<file path="config.mk">
export PLATFORM = asap7
export DESIGN_NAME = mem_store_buffer
export DESIGN_NICKNAME = d
export VERILOG_FILES = /design/src/rtl/mem_store_buffer_pkg.sv /design/src/rtl/sb_fwd_match.sv /design/src/rtl/mem_store_buffer.sv
export VERILOG_INCLUDE_DIRS = /design/src /design/src/rtl
export SDC_FILE = /design/constraint.sdc
export NUM_CORES = 1
export LEC_CHECK = 0
export ABC_CLOCK_PERIOD_IN_PS = 445
export BUFFER_PORTS_ARGS = -buffer_cell BUFx2_ASAP7_75t_R
export CELL_PAD_IN_SITES_DETAIL_PLACEMENT = 1
export CELL_PAD_IN_SITES_GLOBAL_PLACEMENT = 1
export CORE_AREA = 3 3 19.9 20.1
export CORNER = BC
export CTS_CLUSTER_SIZE = 40
export DETAILED_ROUTE_END_ITERATION = 7
export DIE_AREA = 0 0 22.9 23.1
export PLACE_DENSITY_LB_ADDON = 0.1
export SYNTH_ARGS = -nofsm -noshare
export SYNTH_HDL_FRONTEND = slang
export SYNTH_HIERARCHICAL = 1
export SYNTH_MINIMUM_KEEP_SIZE = 0
export SYNTH_SLANG_ARGS = --single-unit
export TNS_END_PERCENT = 1
</file>
<file path="constraint.sdc">
# times in ps, capacitances in fF
create_clock -name mem_clk -period 445 [get_ports mem_clk]
set_input_delay 44.5 -clock mem_clk [delete_from_list [all_inputs] [get_ports mem_clk]]
set_output_delay 44.5 -clock mem_clk [all_outputs]
set_load 1 [all_outputs]
</file>
<file path="src/rtl/headfile.v">
// Shared build-wide sizes for the data-memory path.
`ifndef HEADFILE_V
`define HEADFILE_V
`define AW       8
`define DW       16
`define SB_DEPTH 4
`endif

</file>
<file path="src/rtl/mem_store_buffer_pkg.sv">
// Common types and sizing helpers for the posted-store buffer.
package mem_store_buffer_pkg;
`include "headfile.v"

    localparam int unsigned SbDepth = `SB_DEPTH;
    localparam int unsigned SbAw    = `AW;
    localparam int unsigned SbDw    = `DW;

    typedef enum logic [1:0] {
        DrainNone,
        DrainIdle,
        DrainForced
    } drain_e;

    function automatic int unsigned cnt_width(input int unsigned depth);
        return $clog2(depth) + 1;
    endfunction

endpackage

</file>
<file path="src/rtl/sb_fwd_match.sv">
// Youngest-match selector: scans valid entries oldest to youngest from head.
module sb_fwd_match #(
    parameter int unsigned DEPTH = 4,
    parameter int unsigned AW    = 8,
    localparam int unsigned IW   = $clog2(DEPTH)
) (
    input  logic [DEPTH-1:0]         valid,
    input  logic [DEPTH-1:0][AW-1:0] addr,
    input  logic [AW-1:0]            ld_addr,
    input  logic [IW-1:0]            head,
    output logic                     hit,
    output logic [IW-1:0]            hit_idx
);

    logic [IW-1:0] idx;

    // Later (younger) matches overwrite earlier ones.
    always_comb begin
        hit     = 1'b0;
        hit_idx = head;
        idx     = head;
        for (int i = 0; i < DEPTH; i++) begin
            idx = head + IW'(i);
            if (valid[idx] && (addr[idx] == ld_addr)) begin
                hit     = 1'b1;
                hit_idx = idx;
            end
        end
    end

endmodule

</file>
<file path="src/rtl/mem_store_buffer.sv">
// Posted-store buffer in front of the single-port data memory, with load forwarding.
module mem_store_buffer
    import mem_store_buffer_pkg::*;
#(
    parameter int unsigned DEPTH = SbDepth,
    parameter int unsigned AW    = SbAw,
    parameter int unsigned DW    = SbDw,
    localparam int unsigned CW   = cnt_width(DEPTH)
) (
    input  logic          mem_clk,
    input  logic          rst,
    input  logic          st_valid,
    input  logic [AW-1:0] st_addr,
    input  logic [DW-1:0] st_data,
    output logic          st_ready,
    input  logic          ld_req,
    input  logic [AW-1:0] ld_addr,
    output logic [DW-1:0] ld_rdata,
    output logic          ld_stall,
    output logic          dm_dwe,
    output logic [AW-1:0] dm_addr,
    output logic [DW-1:0] dm_wdata,
    input  logic [DW-1:0] dm_rdata,
    output logic          sb_empty,
    output logic [CW-1:0] sb_count
);

    localparam int unsigned IW = $clog2(DEPTH);

    logic [DEPTH-1:0][AW-1:0] addr_q;
    logic [DEPTH-1:0][DW-1:0] data_q;
    logic [IW-1:0]            head_q, head_d;
    logic [IW-1:0]            tail_q, tail_d;
    logic [CW-1:0]            count_q, count_d;

    logic       full;
    logic       push;
    logic       pop;
    drain_e     drain_src;
    logic [DEPTH-1:0] valid;
    logic       hit;
    logic [IW-1:0] hit_idx;

    assign full     = (count_q == CW'(DEPTH));
    assign st_ready = !full;
    assign push     = st_valid && st_ready;
    assign sb_empty = (count_q == '0);
    assign sb_count = count_q;

    always_comb begin
        drain_src = DrainNone;
        if (full && ld_req) begin
            drain_src = DrainForced;
        end else if (!sb_empty && !ld_req) begin
            drain_src = DrainIdle;
        end
    end

    assign pop      = (drain_src != DrainNone);
    assign ld_stall = (drain_src == DrainForced);
    assign dm_dwe   = pop;
    assign dm_addr  = pop ? addr_q[head_q] : ld_addr;
    assign dm_wdata = pop ? data_q[head_q] : st_data;

    // Slot is live when its distance from head is below the occupancy.
    always_comb begin
        valid = '0;
        for (int i = 0; i < DEPTH; i++) begin
            valid[i] = (CW'(IW'(i) - head_q) < count_q);
        end
    end

    sb_fwd_match #(
        .DEPTH (DEPTH),
        .AW    (AW)
    ) u_fwd (
        .valid   (valid),
        .addr    (addr_q),
        .ld_addr (ld_addr),
        .head    (head_q),
        .hit     (hit),
        .hit_idx (hit_idx)
    );

    assign ld_rdata = hit ? data_q[hit_idx] : dm_rdata;

    always_comb begin
        head_d  = pop  ? head_q + 1'b1 : head_q;
        tail_d  = push ? tail_q + 1'b1 : tail_q;
        count_d = count_q;
        case ({push, pop})
            2'b10:   count_d = count_q + 1'b1;
            2'b01:   count_d = count_q - 1'b1;
            default: count_d = count_q;
        endcase
    end

    always_ff @(posedge mem_clk or posedge rst) begin
        if (rst) begin
            head_q  <= '0;
            tail_q  <= '0;
            count_q <= '0;
        end else begin
            head_q  <= head_d;
            tail_q  <= tail_d;
            count_q <= count_d;
        end
    end

    // Payload needs no reset: occupancy gates every read of it.
    always_ff @(posedge mem_clk) begin
        if (push) begin
            addr_q[tail_q] <= st_addr;
            data_q[tail_q] <= st_data;
        end
    end

endmodule

</file>
==> report_table.html, run 1 <==
<table>
<tr><th>Metric</th><th>Value</th></tr>
<tr><th colspan="2">Cells and area</th></tr>
<tr><td>Post-route standard cell area excluding fillers</td><td>124 µm²</td></tr>
<tr><td>Final Non-Filler Cells</td><td>1196</td></tr>
<tr><td># nets final</td><td>1119</td></tr>
<tr><td>Filler Cells Inserted</td><td>1961</td></tr>
<tr><td>Commonest cells after routing, fill and taps aside</td><td>153 x AO21x1, 116 x INVx1, 108 x OA211x2, 97 x NAND2x1, 96 x DFFHQNx1</td></tr>
<tr><td>Antenna Diode Count</td><td>0</td></tr>
<tr><td>Fraction of layout instances using a drive strength above 1</td><td>42.8%</td></tr>
<tr><td>Fraction of the core area covered by cells at the end of the flow</td><td>44.1%</td></tr>
<tr><td>Area growth, synth to finish</td><td>10.8%</td></tr>
<tr><td>Most common cell after layout, fill and taps aside</td><td>AO21x1</td></tr>
<tr><th colspan="2">Synth</th></tr>
<tr><td>Post-Synthesis Mean Instance Area</td><td>0.114 µm²</td></tr>
<tr><td>Yosys reg bits</td><td>103</td></tr>
<tr><td>Post-synthesis sequential area ratio</td><td>27.3%</td></tr>
<tr><td>Yosys warning total</td><td>33</td></tr>
<tr><td>Simple-gate area share of the yosys netlist</td><td>21.3%</td></tr>
<tr><td>Syn Inst Count</td><td>982</td></tr>
<tr><td>Fraction of synthesis flops using an asynchronous set or reset pin</td><td>6.80%</td></tr>
<tr><td>Post-synthesis instance area</td><td>112 µm²</td></tr>
<tr><td>Main combinational cell family by area after synthesis</td><td>compound AO/OA/AOI/OAI gates</td></tr>
<tr><td>Most area-consuming cells after synthesis</td><td>DFFHQNx1 25%, AO21x1 12%, OA211x2 11%</td></tr>
<tr><td>Fraction of the mapped netlist area in adder cells</td><td>0.117%</td></tr>
<tr><td>Cell accounting for the most synthesized area</td><td>DFFHQNx1</td></tr>
<tr><td>Primary FF master, synth</td><td>DFFHQNx1</td></tr>
<tr><td>Fraction of the mapped netlist area in compound gates</td><td>33.8%</td></tr>
<tr><td>Number of different library cells in the post-synthesis netlist</td><td>42</td></tr>
<tr><td>Fraction of synthesized cell area in xor and xnor cells</td><td>5.66%</td></tr>
<tr><td>Area fraction of the dominant cell type after synthesis</td><td>24.9%</td></tr>
<tr><th colspan="2">Routing</th></tr>
<tr><td>Final wirelength</td><td>3220 µm</td></tr>
<tr><td>Detailed-route wire length per cell</td><td>2.69 µm</td></tr>
<tr><td>Detailed-routing wirelength on M2</td><td>1330 µm</td></tr>
<tr><td>Drt first pass iters</td><td>5</td></tr>
<tr><td>Via count</td><td>8896</td></tr>
<tr><td>Final routed DRC violation total</td><td>0</td></tr>
<tr><td>DRC violation total after the first TritonRoute iteration</td><td>184</td></tr>
<tr><td>Amount of wire on M3 after detailed routing</td><td>1550 µm</td></tr>
<tr><td>Routed M4 length</td><td>230 µm</td></tr>
<tr><td>Remaining antenna violation count after routing</td><td>0</td></tr>
<tr><td>Average via count per standard cell</td><td>7.44</td></tr>
<tr><th colspan="2">Job</th></tr>
<tr><td>Number of max-capacitance violations reported</td><td>0</td></tr>
<tr><th colspan="2">Clocking</th></tr>
<tr><td>Buffer cell driving the clock tree root</td><td>BUFx4</td></tr>
<tr><td>Clock network latency to the later pin of the worst-skew pair</td><td>51 ps</td></tr>
<tr><td>Clock slew at reported path FFs</td><td>24 ps</td></tr>
<tr><td>Number of buffers created by CTS</td><td>9</td></tr>
<tr><td>Max clock buf depth</td><td>2</td></tr>
<tr><td>CTS tree</td><td>built</td></tr>
<tr><td>H-Tree Depth</td><td>3</td></tr>
<tr><td>Clock Sinks</td><td>103</td></tr>
<tr><th colspan="2">Placed design</th></tr>
<tr><td>GPL Wtd Cong</td><td>0.532</td></tr>
<tr><td>Cell area after placement</td><td>118 µm²</td></tr>
<tr><td>Placed Cells</td><td>1153</td></tr>
<tr><td>Dpl hpwl</td><td>2160 µm</td></tr>
<tr><td>I/O Buffers</td><td>98</td></tr>
<tr><th colspan="2">Power and ir drop</th></tr>
<tr><td>Reg power frac</td><td>23.5%</td></tr>
<tr><td>VDD IR-drop max</td><td>5.39 mV</td></tr>
<tr><td>Leakage dissipation</td><td>79.5 nW</td></tr>
<tr><td>Cell-internal power</td><td>2.02 mW</td></tr>
<tr><td>Switching Fraction</td><td>40.3%</td></tr>
<tr><td>Fraction of power consumed by the clock network</td><td>6.7%</td></tr>
<tr><td>Combinational cell fraction of total power</td><td>69.8%</td></tr>
<tr><td>Power per cell area</td><td>27100 nW/µm²</td></tr>
<tr><td>Total net switching power</td><td>1.36 mW</td></tr>
<tr><td>Final total power</td><td>3.38 mW</td></tr>
<tr><th colspan="2">Die</th></tr>
<tr><td>Floorplan core area</td><td>282 µm²</td></tr>
<tr><td>Die Width</td><td>22.9 µm</td></tr>
<tr><td>Starting Density</td><td>39.9%</td></tr>
<tr><td>Die area</td><td>529 µm²</td></tr>
<tr><td>Die Span Y</td><td>23.1 µm</td></tr>
<tr><td>Total number of placement rows</td><td>62</td></tr>
<tr><td>Number of top-level design ports</td><td>99</td></tr>
<tr><th colspan="2">GRT</th></tr>
<tr><td>Wire length of the first global-routing pass</td><td>4760 µm</td></tr>
<tr><td>Total track usage</td><td>7.14%</td></tr>
<tr><td>GR Overflow Total</td><td>0</td></tr>
<tr><td>Via count of the first global-routing pass</td><td>8341</td></tr>
<tr><td>Largest net degree at the start of global routing</td><td>51</td></tr>
<tr><th colspan="2">Timing</th></tr>
<tr><td>Number of slew-limit violations in the final report</td><td>0</td></tr>
<tr><td>Layout Skew</td><td>3.77 ps</td></tr>
<tr><td>Setup violations, final</td><td>16</td></tr>
<tr><td>Transition at the pin with the smallest max-transition slack</td><td>189 ps</td></tr>
<tr><td>Count of endpoints failing hold in the final timing report</td><td>0</td></tr>
<tr><td>Hold slack</td><td>8.82 ps</td></tr>
<tr><td>Worst slew slack as a fraction of its limit</td><td>40.9%</td></tr>
<tr><td>Min Tclk post-route</td><td>479 ps</td></tr>
<tr><td>Period utilization</td><td>108%</td></tr>
<tr><td>Highest clock rate</td><td>2090 MHz</td></tr>
<tr><td>Final setup slack of the worst path</td><td>-34.3 ps</td></tr>
<tr><td>RSZ-0062 raised after global routing</td><td>yes</td></tr>
<tr><th colspan="2">Critical path</th></tr>
<tr><td>WS Path Type</td><td>flop to output port</td></tr>
<tr><td>Crit. End Element</td><td>output port</td></tr>
<tr><td>Required time of the critical path</td><td>401 ps</td></tr>
<tr><td>Crit path launch type</td><td>flop</td></tr>
<tr><td>Data arrival time of the worst path</td><td>435 ps</td></tr>
<tr><td>Top fanout value on the critical path</td><td>6</td></tr>
<tr><td>Number of cells on the worst reg-to-reg path</td><td>7</td></tr>
<tr><td>Slowest stage cell on the critical path</td><td>DFFASRHQNx1</td></tr>
<tr><td>Stage delay of the slowest cell on the critical path</td><td>53 ps</td></tr>
<tr><td>Worst-path cell chain</td><td>BUFx3 -&gt; INVx3 -&gt; BUFx3 -&gt; NAND2x1 -&gt; OA211x2 -&gt; AO21x1 -&gt; XOR2x2 -&gt; AND3x1 -&gt; AND4x1 -&gt; AO21x1 -&gt; XNOR2x2 -&gt; BUFx6f -&gt; BUFx12f -&gt; NAND2x1 -&gt; OA211x2 -&gt; OA21x2 -&gt; AO21x1 -&gt; BUFx3</td></tr>
<tr><th colspan="2">Worst hold path</th></tr>
<tr><td>Worst Hold Depth</td><td>2</td></tr>
<tr><td>Min-delay worst type</td><td>input port to flop</td></tr>
<tr><th colspan="2">Outcome</th></tr>
<tr><td>Result of the run</td><td>complete, but fails checks</td></tr>
<tr><td>Violated checks</td><td>setup timing</td></tr>
</table>
## synthesized netlist by cell type, types with 15 or more instances
master and count:
NOR2x1 33, XNOR2x2 15, XOR2x2 17, NAND2x1 97
BUFx2 46, BUFx6f 17, AND3x1 54, OA211x2 108
OA21x2 51, AND2x2 55, AO21x2 29, AO21x1 153
INVx1 119, DFFHQNx1 96
## metrics by stage
stage | setup WS [ps] | TNS (ps)
after global routing | -46.5 | -703
after global placement | 10.2 | 0
after CTS | -34.4 | -510
after detailed placement | 6.95 | 0
after floorplan | 19.4 | 0
final | -34.3 | -511
## worst max-delay path: cells and delay by family, from the launching register on
kind / cells / cell delay [ps]
flip-flops: 1 / 53
AO/OA/AOI/OAI: 6 / 119
XOR/XNOR: 2 / 51
AND/OR/NAND/NOR: 4 / 60
buffers and inverters: 6 / 93
## sequential cells by signal (all words and copies together), names as in the netlist
| name | cells |
|---|---|
| addr_q | 32 |
| data_q | 64 |
| head_q | 2 |
| sb_count | 3 |
| tail_q | 2 |
## final timing paths
kind / slack (ps) / from / end
worst max-delay path: -34 / head_q[1] / ld_rdata[12]
max in group asynchronous: 420 / rst / tail_q[0]
min in group asynchronous: 14 / rst / sb_count[0]
worst min-delay path: 9 / st_addr[5] / addr_q[29]
worst max register to register: 193 / sb_count[1] / head_q[1]
worst min register to register: 49 / data_q[38] / data_q[38]
## power by group through the flow
stage / sequential (mW) / combinational (mW) / clock [mW]
after global placement: 0.811 / 2.20 / 0
after detailed placement: 0.812 / 2.20 / 0
after floorplan: 0.794 / 1.95 / 0
after CTS: 0.795 / 2.36 / 0.230
after global routing: 0.806 / 2.47 / 0.239
final: 0.794 / 2.36 / 0.228
## cell families (layout without fill, tap and decap cells)
logic type                 count (synthesis)  count (layout)
adders and majority gates                  1               1
and+or+nand+nor                          266             266
buffers and inverters                    202             286
AOI/OAI and AO/OA                        370             370
DFF                                      103             103
other                                      1               7
xor gates and xnor gates                  39              39
## layer usage
layer,vias up,share of wire (%),global-route usage (%)
M1,3478,-,-
M5,0,3.2,1.61
M7,-,0,0
M3,385,48,14.7
M6,0,0,0
M2,4972,41,16.0
M4,61,7.2,2.07
## area by class of cell
cell class / count / area (µm²) / share of cell area (%)
Timing Repair Buffer: 148 / 13.7 / 11.0
Inverter: 121 / 5.70 / 4.58
Tap cell: 124 / 3.62 / 2.90
Sequential cell: 103 / 30.6 / 24.6
Multi-Input combinational cell: 676 / 68.4 / 55.0
Tie cell: 7 / 0.306 / 0.246
Timing Repair inverter: 1 / 0.0729 / 0.0586
Clock inverter: 1 / 0.0875 / 0.0703
Clock buffer: 15 / 1.92 / 1.55
## what timing repair did
item / CTS / global route
resized for setup: 51 / 5
hold buffers: 1 / 0
cloned: 10 / 0
hold endpoints to repair: 7 / 0
setup buffers: 14 / 2
setup endpoints to repair: 16 / 16
pin swaps: 36 / 9
Note: power is estimated with default switching activity, not from simulation.
==> inputs of run 2 (changes only) <==
- CORE_AREA: 3 3 19.9 20.1 -> 3 3 18.8 19
- DIE_AREA: 0 0 22.9 23.1 -> 0 0 21.8 22
==> report_table.html, run 2 (synthesized netlist as in run 1, its figures left out) <==
<table>
<tr><th>Metric</th><th>Value</th></tr>
<tr><th colspan="2">Cells and area</th></tr>
<tr><td>Most common cell after layout, fill and taps aside</td><td>AO21x1</td></tr>
<tr><td>Commonest cells after routing, fill and taps aside</td><td>152 x AO21x1, 118 x INVx1, 108 x OA211x2, 96 x DFFHQNx1</td></tr>
<tr><td>Register bank with the most flops</td><td>data_q</td></tr>
<tr><td>Final Non-Filler Cells</td><td>1178 (-1.5%)</td></tr>
<tr><td>Antenna Diode Count</td><td>0 (unchanged)</td></tr>
<tr><td>Area growth, synth to finish</td><td>9.18%</td></tr>
<tr><td>Number of flip-flops under the largest register name</td><td>64 (unchanged)</td></tr>
<tr><td># nets final</td><td>1109 (-0.89%)</td></tr>
<tr><td>Filler Cells Inserted</td><td>1807 (-7.9%)</td></tr>
<tr><td>Fraction of layout instances using a drive strength above 1</td><td>42.4% (-0.44 points)</td></tr>
<tr><th colspan="2">Timing</th></tr>
<tr><td>Period utilization</td><td>109% (+1.4 points)</td></tr>
<tr><td>Min Tclk post-route</td><td>485 ps (+6.11 ps)</td></tr>
<tr><td>Layout Skew</td><td>5.27 ps (+1.50 ps)</td></tr>
<tr><td>Hold slack</td><td>6.87 ps (-1.96 ps)</td></tr>
<tr><td>Highest clock rate</td><td>2060 MHz (-1.3%)</td></tr>
<tr><td>Count of endpoints failing hold in the final timing report</td><td>0 (unchanged)</td></tr>
<tr><td>Final setup slack of the worst path</td><td>-40.4 ps (-6.11 ps)</td></tr>
<tr><td>Worst slew slack as a fraction of its limit</td><td>30.8% (-10 points)</td></tr>
<tr><td>Number of slew-limit violations in the final report</td><td>0 (unchanged)</td></tr>
<tr><td>RSZ-0062 raised after global routing</td><td>yes</td></tr>
<tr><td>Setup violations, final</td><td>16 (unchanged)</td></tr>
<tr><td>Transition at the pin with the smallest max-transition slack</td><td>221 ps (+32.2 ps)</td></tr>
<tr><th colspan="2">Die</th></tr>
<tr><td>Total number of placement rows</td><td>58 (-6.5%)</td></tr>
<tr><td>Starting Density</td><td>45.5% (+5.7 points)</td></tr>
<tr><td>Die area</td><td>480 µm² (-9.3%)</td></tr>
<tr><td>Die Width</td><td>21.8 µm (-4.8%)</td></tr>
<tr><td>Die Span Y</td><td>22 µm (-4.8%)</td></tr>
<tr><td>Number of top-level design ports</td><td>99 (unchanged)</td></tr>
<tr><td>Floorplan core area</td><td>247 µm² (-12%)</td></tr>
<tr><th colspan="2">Critical path</th></tr>
<tr><td>Data arrival time of the worst path</td><td>441 ps (+6 ps)</td></tr>
<tr><td>Required time of the critical path</td><td>401 ps (about the same)</td></tr>
<tr><td>Crit. End Element</td><td>output port</td></tr>
<tr><td>Top fanout value on the critical path</td><td>21 (+15)</td></tr>
<tr><td>WS Path Type</td><td>flop to output port</td></tr>
<tr><td>Crit path launch type</td><td>flop</td></tr>
<tr><th colspan="2">Job</th></tr>
<tr><td>Number of max-capacitance violations reported</td><td>0 (unchanged)</td></tr>
<tr><th colspan="2">Clocking</th></tr>
<tr><td>Max clock buf depth</td><td>2 (unchanged)</td></tr>
<tr><td>CTS tree</td><td>built</td></tr>
<tr><td>Clock slew at reported path FFs</td><td>26 ps (+2 ps)</td></tr>
<tr><td>H-Tree Depth</td><td>3 (unchanged)</td></tr>
<tr><td>Clock network latency to the later pin of the worst-skew pair</td><td>53 ps (+2 ps)</td></tr>
<tr><td>Buffer cell driving the clock tree root</td><td>BUFx4</td></tr>
<tr><td>Clock Sinks</td><td>103 (unchanged)</td></tr>
<tr><td>Number of buffers created by CTS</td><td>9 (unchanged)</td></tr>
<tr><th colspan="2">Worst hold path</th></tr>
<tr><td>Min-delay worst type</td><td>input port to flop</td></tr>
<tr><th colspan="2">Routing</th></tr>
<tr><td>Detailed-routing wirelength on M2</td><td>1240 µm (-6.2%)</td></tr>
<tr><td>Final wirelength</td><td>3080 µm (-4.3%)</td></tr>
<tr><td>Routed M4 length</td><td>236 µm (+2.6%)</td></tr>
<tr><td>Remaining antenna violation count after routing</td><td>0 (unchanged)</td></tr>
<tr><td>Amount of wire on M3 after detailed routing</td><td>1490 µm (-3.9%)</td></tr>
<tr><td>Average via count per standard cell</td><td>7.51 (+0.93%)</td></tr>
<tr><td>Detailed-route wire length per cell</td><td>2.61 µm (-2.8%)</td></tr>
<tr><td>Final routed DRC violation total</td><td>0 (unchanged)</td></tr>
<tr><td>Max layer used</td><td>M6</td></tr>
<tr><td>DRC violation total after the first TritonRoute iteration</td><td>200 (+8.7%)</td></tr>
<tr><td>Drt first pass iters</td><td>4 (-1)</td></tr>
<tr><td>Via count</td><td>8844 (-0.58%)</td></tr>
<tr><th colspan="2">Power and ir drop</th></tr>
<tr><td>Leakage dissipation</td><td>78.1 nW (-1.9%)</td></tr>
<tr><td>VDD IR-drop max</td><td>6.12 mV (+13%)</td></tr>
<tr><td>Power per cell area</td><td>26900 nW/µm² (-1.1%)</td></tr>
<tr><th colspan="2">Placed design</th></tr>
<tr><td>I/O Buffers</td><td>98 (unchanged)</td></tr>
<tr><td>GPL Wtd Cong</td><td>0.538 (+1.0%)</td></tr>
<tr><td>Dpl hpwl</td><td>2130 µm (-1.3%)</td></tr>
<tr><td>Placed Cells</td><td>1145 (-0.69%)</td></tr>
<tr><th colspan="2">GRT</th></tr>
<tr><td>GR Overflow Total</td><td>0 (unchanged)</td></tr>
<tr><td>Total track usage</td><td>7.35% (+0.21 points)</td></tr>
<tr><td>Wire length of the first global-routing pass</td><td>4520 µm (-5.0%)</td></tr>
<tr><td>Via count of the first global-routing pass</td><td>8048 (-3.5%)</td></tr>
<tr><td>Largest net degree at the start of global routing</td><td>98 (+92%)</td></tr>
<tr><th colspan="2">Outcome</th></tr>
<tr><td>Result of the run</td><td>complete, but fails checks</td></tr>
<tr><td>Violated checks</td><td>setup timing</td></tr>
</table>
## run 2: cell count changes in the layout (fill, tap and decap cells not counted), sizes merged
cell,delta
CKINVDC,+1
BUF,-15
INV,+4
## run 2: metal layers
layer | GRT usage (%) | vias to the layer above
M1 | - | 3457
M2 | 16.3 | 4953
M3 | 15.2 | 363
M4 | 2.25 | 67
M5 | 1.74 | 4
M6 | 0 | 0
M7 | 0 | -
## run 2: report_power, final
group          switching, mW  total (mW)  leakage (nW)  internal [mW]
sequential             0.141       0.803          15.9          0.662
clock                  0.136       0.211          1.41         0.0758
combinational           1.08        2.28          60.8           1.21
total                   1.35        3.30          78.1           1.94
## run 2: final timing paths
path                        startpoint      endpoint  slack (ps)  depth (start not counted)
max in group asynchronous          rst     head_q[0]         421                          3
min in group asynchronous          rst   sb_count[1]          10                          3
hold reg to reg             data_q[32]    data_q[32]          50                          2
setup / recovery             head_q[1]  ld_rdata[13]         -40                         16
hold / removal              st_addr[7]    addr_q[31]           7                          2
setup reg to reg           sb_count[1]    data_q[12]         181                          4
## run 2: layout make-up
cell class	instances	area, µm²	area share [%]
sequential	103	30.6	25.0
inverter	121	5.47	4.46
timing repair buffer	138	12.0	9.74
clock inverter	6	1.05	0.855
clock buffer	10	1.15	0.939
timing repair inverter	1	0.0437	0.0356
tap	116	3.38	2.76
tie	7	0.306	0.249
multi-input combinational	676	68.7	56.0
## run 2: worst max-delay path: stages, from the launching register on
cell         delay (ps)
DFFASRHQNx1          55
INVx3                26
BUFx12f              21
NAND2x2               7
OA211x2              26
AO21x1               17
XNOR2x2              21
AO221x1              22
OR5x1                30
AO21x1               17
XNOR2x2              27
BUFx6f               21
NAND2x1               8
OA211x2              27
OA21x2               18
AO21x1               15
BUFx2                14
## run 2: stage by stage
stage	utilization [%]	setup slack, ps	setup TNS [ps]	instance area (µm²)	total power, mW
floorplan	-	19.4	0	113	2.75
global placement	47.8	19.1	0	118	3.00
detailed placement	47.8	18.3	0	118	3.01
CTS	48.9	-37.4	-576	121	3.24
global route	49.7	-51.9	-779	123	3.42
finish	49.7	-40.4	-580	123	3.30
## run 2: what timing repair did
| item | CTS | global route |
|---|---|---|
| pin swaps | 0 | 1 |
| hold buffers | 1 | 0 |
| setup buffers | 1 | 12 |
| gates cloned | 1 | 2 |
| gates resized for setup | 9 | 18 |
| hold endpoints to repair | 7 | 0 |
| endpoints found under the setup margin | 16 | 16 |
==> inputs of run 3 (changes only) <==
--- a/config.mk
+++ b/config.mk
@@ -8,3 +8,2 @@
 export LEC_CHECK = 0
-export ABC_CLOCK_PERIOD_IN_PS = 445
 export BUFFER_PORTS_ARGS = -buffer_cell BUFx2_ASAP7_75t_R
==> constraint.sdc (replaced) <==
# times in ps, capacitances in fF
create_clock -name mem_clk -period 445 [get_ports mem_clk]
set_input_delay 89 -clock mem_clk [delete_from_list [all_inputs] [get_ports mem_clk]]
set_output_delay 89 -clock mem_clk [all_outputs]
set_load 1 [all_outputs]
==> report_table.html, run 3 (synthesized netlist as in run 1, its figures left out) <==
<table>
<tr><th>Metric</th><th>Value</th></tr>
<tr><th colspan="2">Die</th></tr>
<tr><td>Number of top-level design ports</td><td>99 (unchanged)</td></tr>
<tr><td>Starting Density</td><td>45.5% (unchanged)</td></tr>
<tr><td>Die Width</td><td>21.8 µm (unchanged)</td></tr>
<tr><td>Die Span Y</td><td>22 µm (unchanged)</td></tr>
<tr><td>Floorplan core area</td><td>247 µm² (unchanged)</td></tr>
<tr><td>Die area</td><td>480 µm² (unchanged)</td></tr>
<tr><td>Total number of placement rows</td><td>58 (unchanged)</td></tr>
<tr><th colspan="2">Cells and area</th></tr>
<tr><td>Commonest cells after routing, fill and taps aside</td><td>152 x AO21x1, 115 x INVx1, 108 x OA211x2, 97 x NAND2x1, 96 x DFFHQNx1</td></tr>
<tr><td>Antenna Diode Count</td><td>0 (unchanged)</td></tr>
<tr><td>Area growth, synth to finish</td><td>11.5%</td></tr>
<tr><td>Number of flip-flops under the largest register name</td><td>64 (unchanged)</td></tr>
<tr><td>Fraction of the core area covered by cells at the end of the flow</td><td>50.8% (+1.1 points)</td></tr>
<tr><td># nets final</td><td>1135 (+2.3%)</td></tr>
<tr><td>Final Non-Filler Cells</td><td>1204 (+2.2%)</td></tr>
<tr><td>Post-route standard cell area excluding fillers</td><td>125 µm² (+2.1%)</td></tr>
<tr><td>Fraction of layout instances using a drive strength above 1</td><td>43.8% (+1.4 points)</td></tr>
<tr><td>Most common cell after layout, fill and taps aside</td><td>AO21x1</td></tr>
<tr><td>Register bank with the most flops</td><td>data_q</td></tr>
<tr><th colspan="2">Critical path</th></tr>
<tr><td>Worst-path cell chain</td><td>INVx3 -&gt; BUFx12f -&gt; BUFx3 -&gt; AND2x2 -&gt; AOI21x1 -&gt; AO21x1 -&gt; XNOR2x2 -&gt; OR5x1 -&gt; AO21x2 -&gt; XNOR2x2 -&gt; BUFx12f -&gt; NAND2x1 -&gt; OA211x2 -&gt; OA21x2 -&gt; AO21x1 -&gt; BUFx2</td></tr>
<tr><td>Slowest stage cell on the critical path</td><td>DFFASRHQNx1</td></tr>
<tr><td>WS Path Type</td><td>flop to output port</td></tr>
<tr><td>Required time of the critical path</td><td>356 ps (-45 ps)</td></tr>
<tr><td>Crit path buffers/inverters</td><td>5 (+1)</td></tr>
<tr><td>Crit path launch type</td><td>flop</td></tr>
<tr><td>Crit. End Element</td><td>output port</td></tr>
<tr><td>Top fanout value on the critical path</td><td>26 (+24%)</td></tr>
<tr><td>Data arrival time of the worst path</td><td>434 ps (-7 ps)</td></tr>
<tr><td>Stage delay of the slowest cell on the critical path</td><td>51 ps (-4 ps)</td></tr>
<tr><td>Kind of cell adding the most delay to the critical path</td><td>compound AO/OA/AOI/OAI gates</td></tr>
<tr><th colspan="2">Clocking</th></tr>
<tr><td>Clock network latency to the later pin of the worst-skew pair</td><td>53 ps (about the same)</td></tr>
<tr><td>Clock slew at reported path FFs</td><td>27 ps (about the same)</td></tr>
<tr><td>H-Tree Depth</td><td>3 (unchanged)</td></tr>
<tr><td>Number of buffers created by CTS</td><td>9 (unchanged)</td></tr>
<tr><td>Buffer cell driving the clock tree root</td><td>BUFx4</td></tr>
<tr><td>CTS tree</td><td>built</td></tr>
<tr><td>Max clock buf depth</td><td>2 (unchanged)</td></tr>
<tr><td>Clock Sinks</td><td>103 (unchanged)</td></tr>
<tr><th colspan="2">Timing</th></tr>
<tr><td>Period utilization</td><td>118% (+8.5 points)</td></tr>
<tr><td>Setup violations, final</td><td>16 (unchanged)</td></tr>
<tr><td>Final setup slack of the worst path</td><td>-78.2 ps (-37.8 ps)</td></tr>
<tr><td>Worst slew slack as a fraction of its limit</td><td>40.8% (+10 points)</td></tr>
<tr><td>RSZ-0062 raised after global routing</td><td>yes</td></tr>
<tr><td>Count of endpoints failing hold in the final timing report</td><td>0 (unchanged)</td></tr>
<tr><td>Layout Skew</td><td>5.52 ps (+0.246 ps)</td></tr>
<tr><td>Min Tclk post-route</td><td>523 ps (+37.8 ps)</td></tr>
<tr><td>Total negative slack for setup checks</td><td>-1199 ps (-618 ps)</td></tr>
<tr><td>Highest clock rate</td><td>1910 MHz (-7.2%)</td></tr>
<tr><td>Number of slew-limit violations in the final report</td><td>0 (unchanged)</td></tr>
<tr><td>Transition at the pin with the smallest max-transition slack</td><td>189 ps (-32.0 ps)</td></tr>
<tr><th colspan="2">Placed design</th></tr>
<tr><td>Cell area after placement</td><td>121 µm² (+2.8%)</td></tr>
<tr><td>I/O Buffers</td><td>98 (unchanged)</td></tr>
<tr><td>GPL Wtd Cong</td><td>0.550 (+2.4%)</td></tr>
<tr><td>Placed Cells</td><td>1181 (+3.1%)</td></tr>
<tr><td>Dpl hpwl</td><td>2190 µm (+3.0%)</td></tr>
<tr><th colspan="2">GRT</th></tr>
<tr><td>Wire length of the first global-routing pass</td><td>4500 µm (-0.55%)</td></tr>
<tr><td>Largest net degree at the start of global routing</td><td>67 (-32%)</td></tr>
<tr><td>Total track usage</td><td>7.32% (-0.030 points)</td></tr>
<tr><td>GR Overflow Total</td><td>0 (unchanged)</td></tr>
<tr><td>Via count of the first global-routing pass</td><td>8250 (+2.5%)</td></tr>
<tr><th colspan="2">Power and ir drop</th></tr>
<tr><td>Power per cell area</td><td>26800 nW/µm² (-0.13%)</td></tr>
<tr><td>VDD IR-drop max</td><td>7.49 mV (+22%)</td></tr>
<tr><td>Final total power</td><td>3.36 mW (+2.0%)</td></tr>
<tr><td>Leakage dissipation</td><td>80.7 nW (+3.4%)</td></tr>
<tr><th colspan="2">Routing</th></tr>
<tr><td>Remaining antenna violation count after routing</td><td>0 (unchanged)</td></tr>
<tr><td>Final wirelength</td><td>3090 µm (+0.29%)</td></tr>
<tr><td>Final routed DRC violation total</td><td>0 (unchanged)</td></tr>
<tr><td>Via count</td><td>8902 (+0.66%)</td></tr>
<tr><td>DRC violation total after the first TritonRoute iteration</td><td>210 (+5.0%)</td></tr>
<tr><td>Detailed-route wire length per cell</td><td>2.56 µm (-1.9%)</td></tr>
<tr><td>Drt first pass iters</td><td>4 (unchanged)</td></tr>
<tr><td>Average via count per standard cell</td><td>7.39 (-1.5%)</td></tr>
<tr><th colspan="2">Worst hold path</th></tr>
<tr><td>Min-delay worst type</td><td>input port to asynchronous set/reset pin</td></tr>
<tr><th colspan="2">Outcome</th></tr>
<tr><td>Result of the run</td><td>complete, but fails checks</td></tr>
<tr><td>Violated checks</td><td>setup timing</td></tr>
<tr><th colspan="2">Job</th></tr>
<tr><td>Number of max-capacitance violations reported</td><td>0 (unchanged)</td></tr>
</table>
-- run 3: cell types whose count changed in the layout (fill, tap and decap cells not counted), sizes merged --
| cell | change |
|---|---|
| XNOR2 | +1 |
| INV | -2 |
| BUF | +28 |
| CKINVDC | -1 |
-- run 3: final timing paths --
check / cells past startpoint / slack, ps / end / startpoint
worst min register to register: 2 / 50 / data_q[36] / data_q[36]
worst max-delay path: 16 / -78 / ld_rdata[11] / head_q[1]
worst max register to register: 6 / 174 / data_q[12] / sb_count[0]
worst min-delay path: 2 / 41 / sb_count[0] / rst
min in group mem_clk: 2 / 50 / data_q[36] / data_q[36]
max in group asynchronous: 2 / 392 / head_q[1] / rst
-- run 3: layout make-up --
cell class | count | area, µm²
Sequential cell | 103 | 30.6
Clock buffer | 12 | 1.71
Clock inverter | 4 | 0.685
Timing Repair Buffer | 164 | 14.5
Multi-Input combinational cell | 677 | 68.6
Fill cell | 1820 | 122
Tap cell | 116 | 3.38
Tie cell | 7 | 0.306
Inverter | 121 | 5.51
-- run 3: power breakdown --
group | total [mW] | internal (mW) | switching, mW
Clock | 0.245 | 0.108 | 0.137
Sequential | 0.796 | 0.662 | 0.134
Combinational | 2.32 | 1.24 | 1.08
-- run 3: layer usage --
metal	up-vias	GRT usage, %	routed length [µm]
M2	4906	16.6	1270
M6	0	0	0
M3	427	14.6	1450
M7	-	0	0
M5	0	1.61	80
M4	58	2.57	289
M1	3511	-	-
-- run 3: timing repair --
| action | CTS | global route |
|---|---|---|
| pin swaps | 0 | 27 |
| hold buffers | 0 | 0 |
| setup buffers | 0 | 1 |
| endpoints found under the hold margin | 0 | 0 |
| gates resized for setup | 3 | 30 |
| gates cloned | 0 | 6 |
| setup endpoints to repair | 16 | 16 |
-- run 3: per-stage QoR --
step / setup slack (ps) / hold slack [ps]
floorplan: -1.08 / 46.3
global route: -90.5 / 39.8
global placement: -13.9 / 48.6
detailed placement: -15.1 / 48.7
finish: -78.2 / 41.4
CTS: -75.3 / 40.3
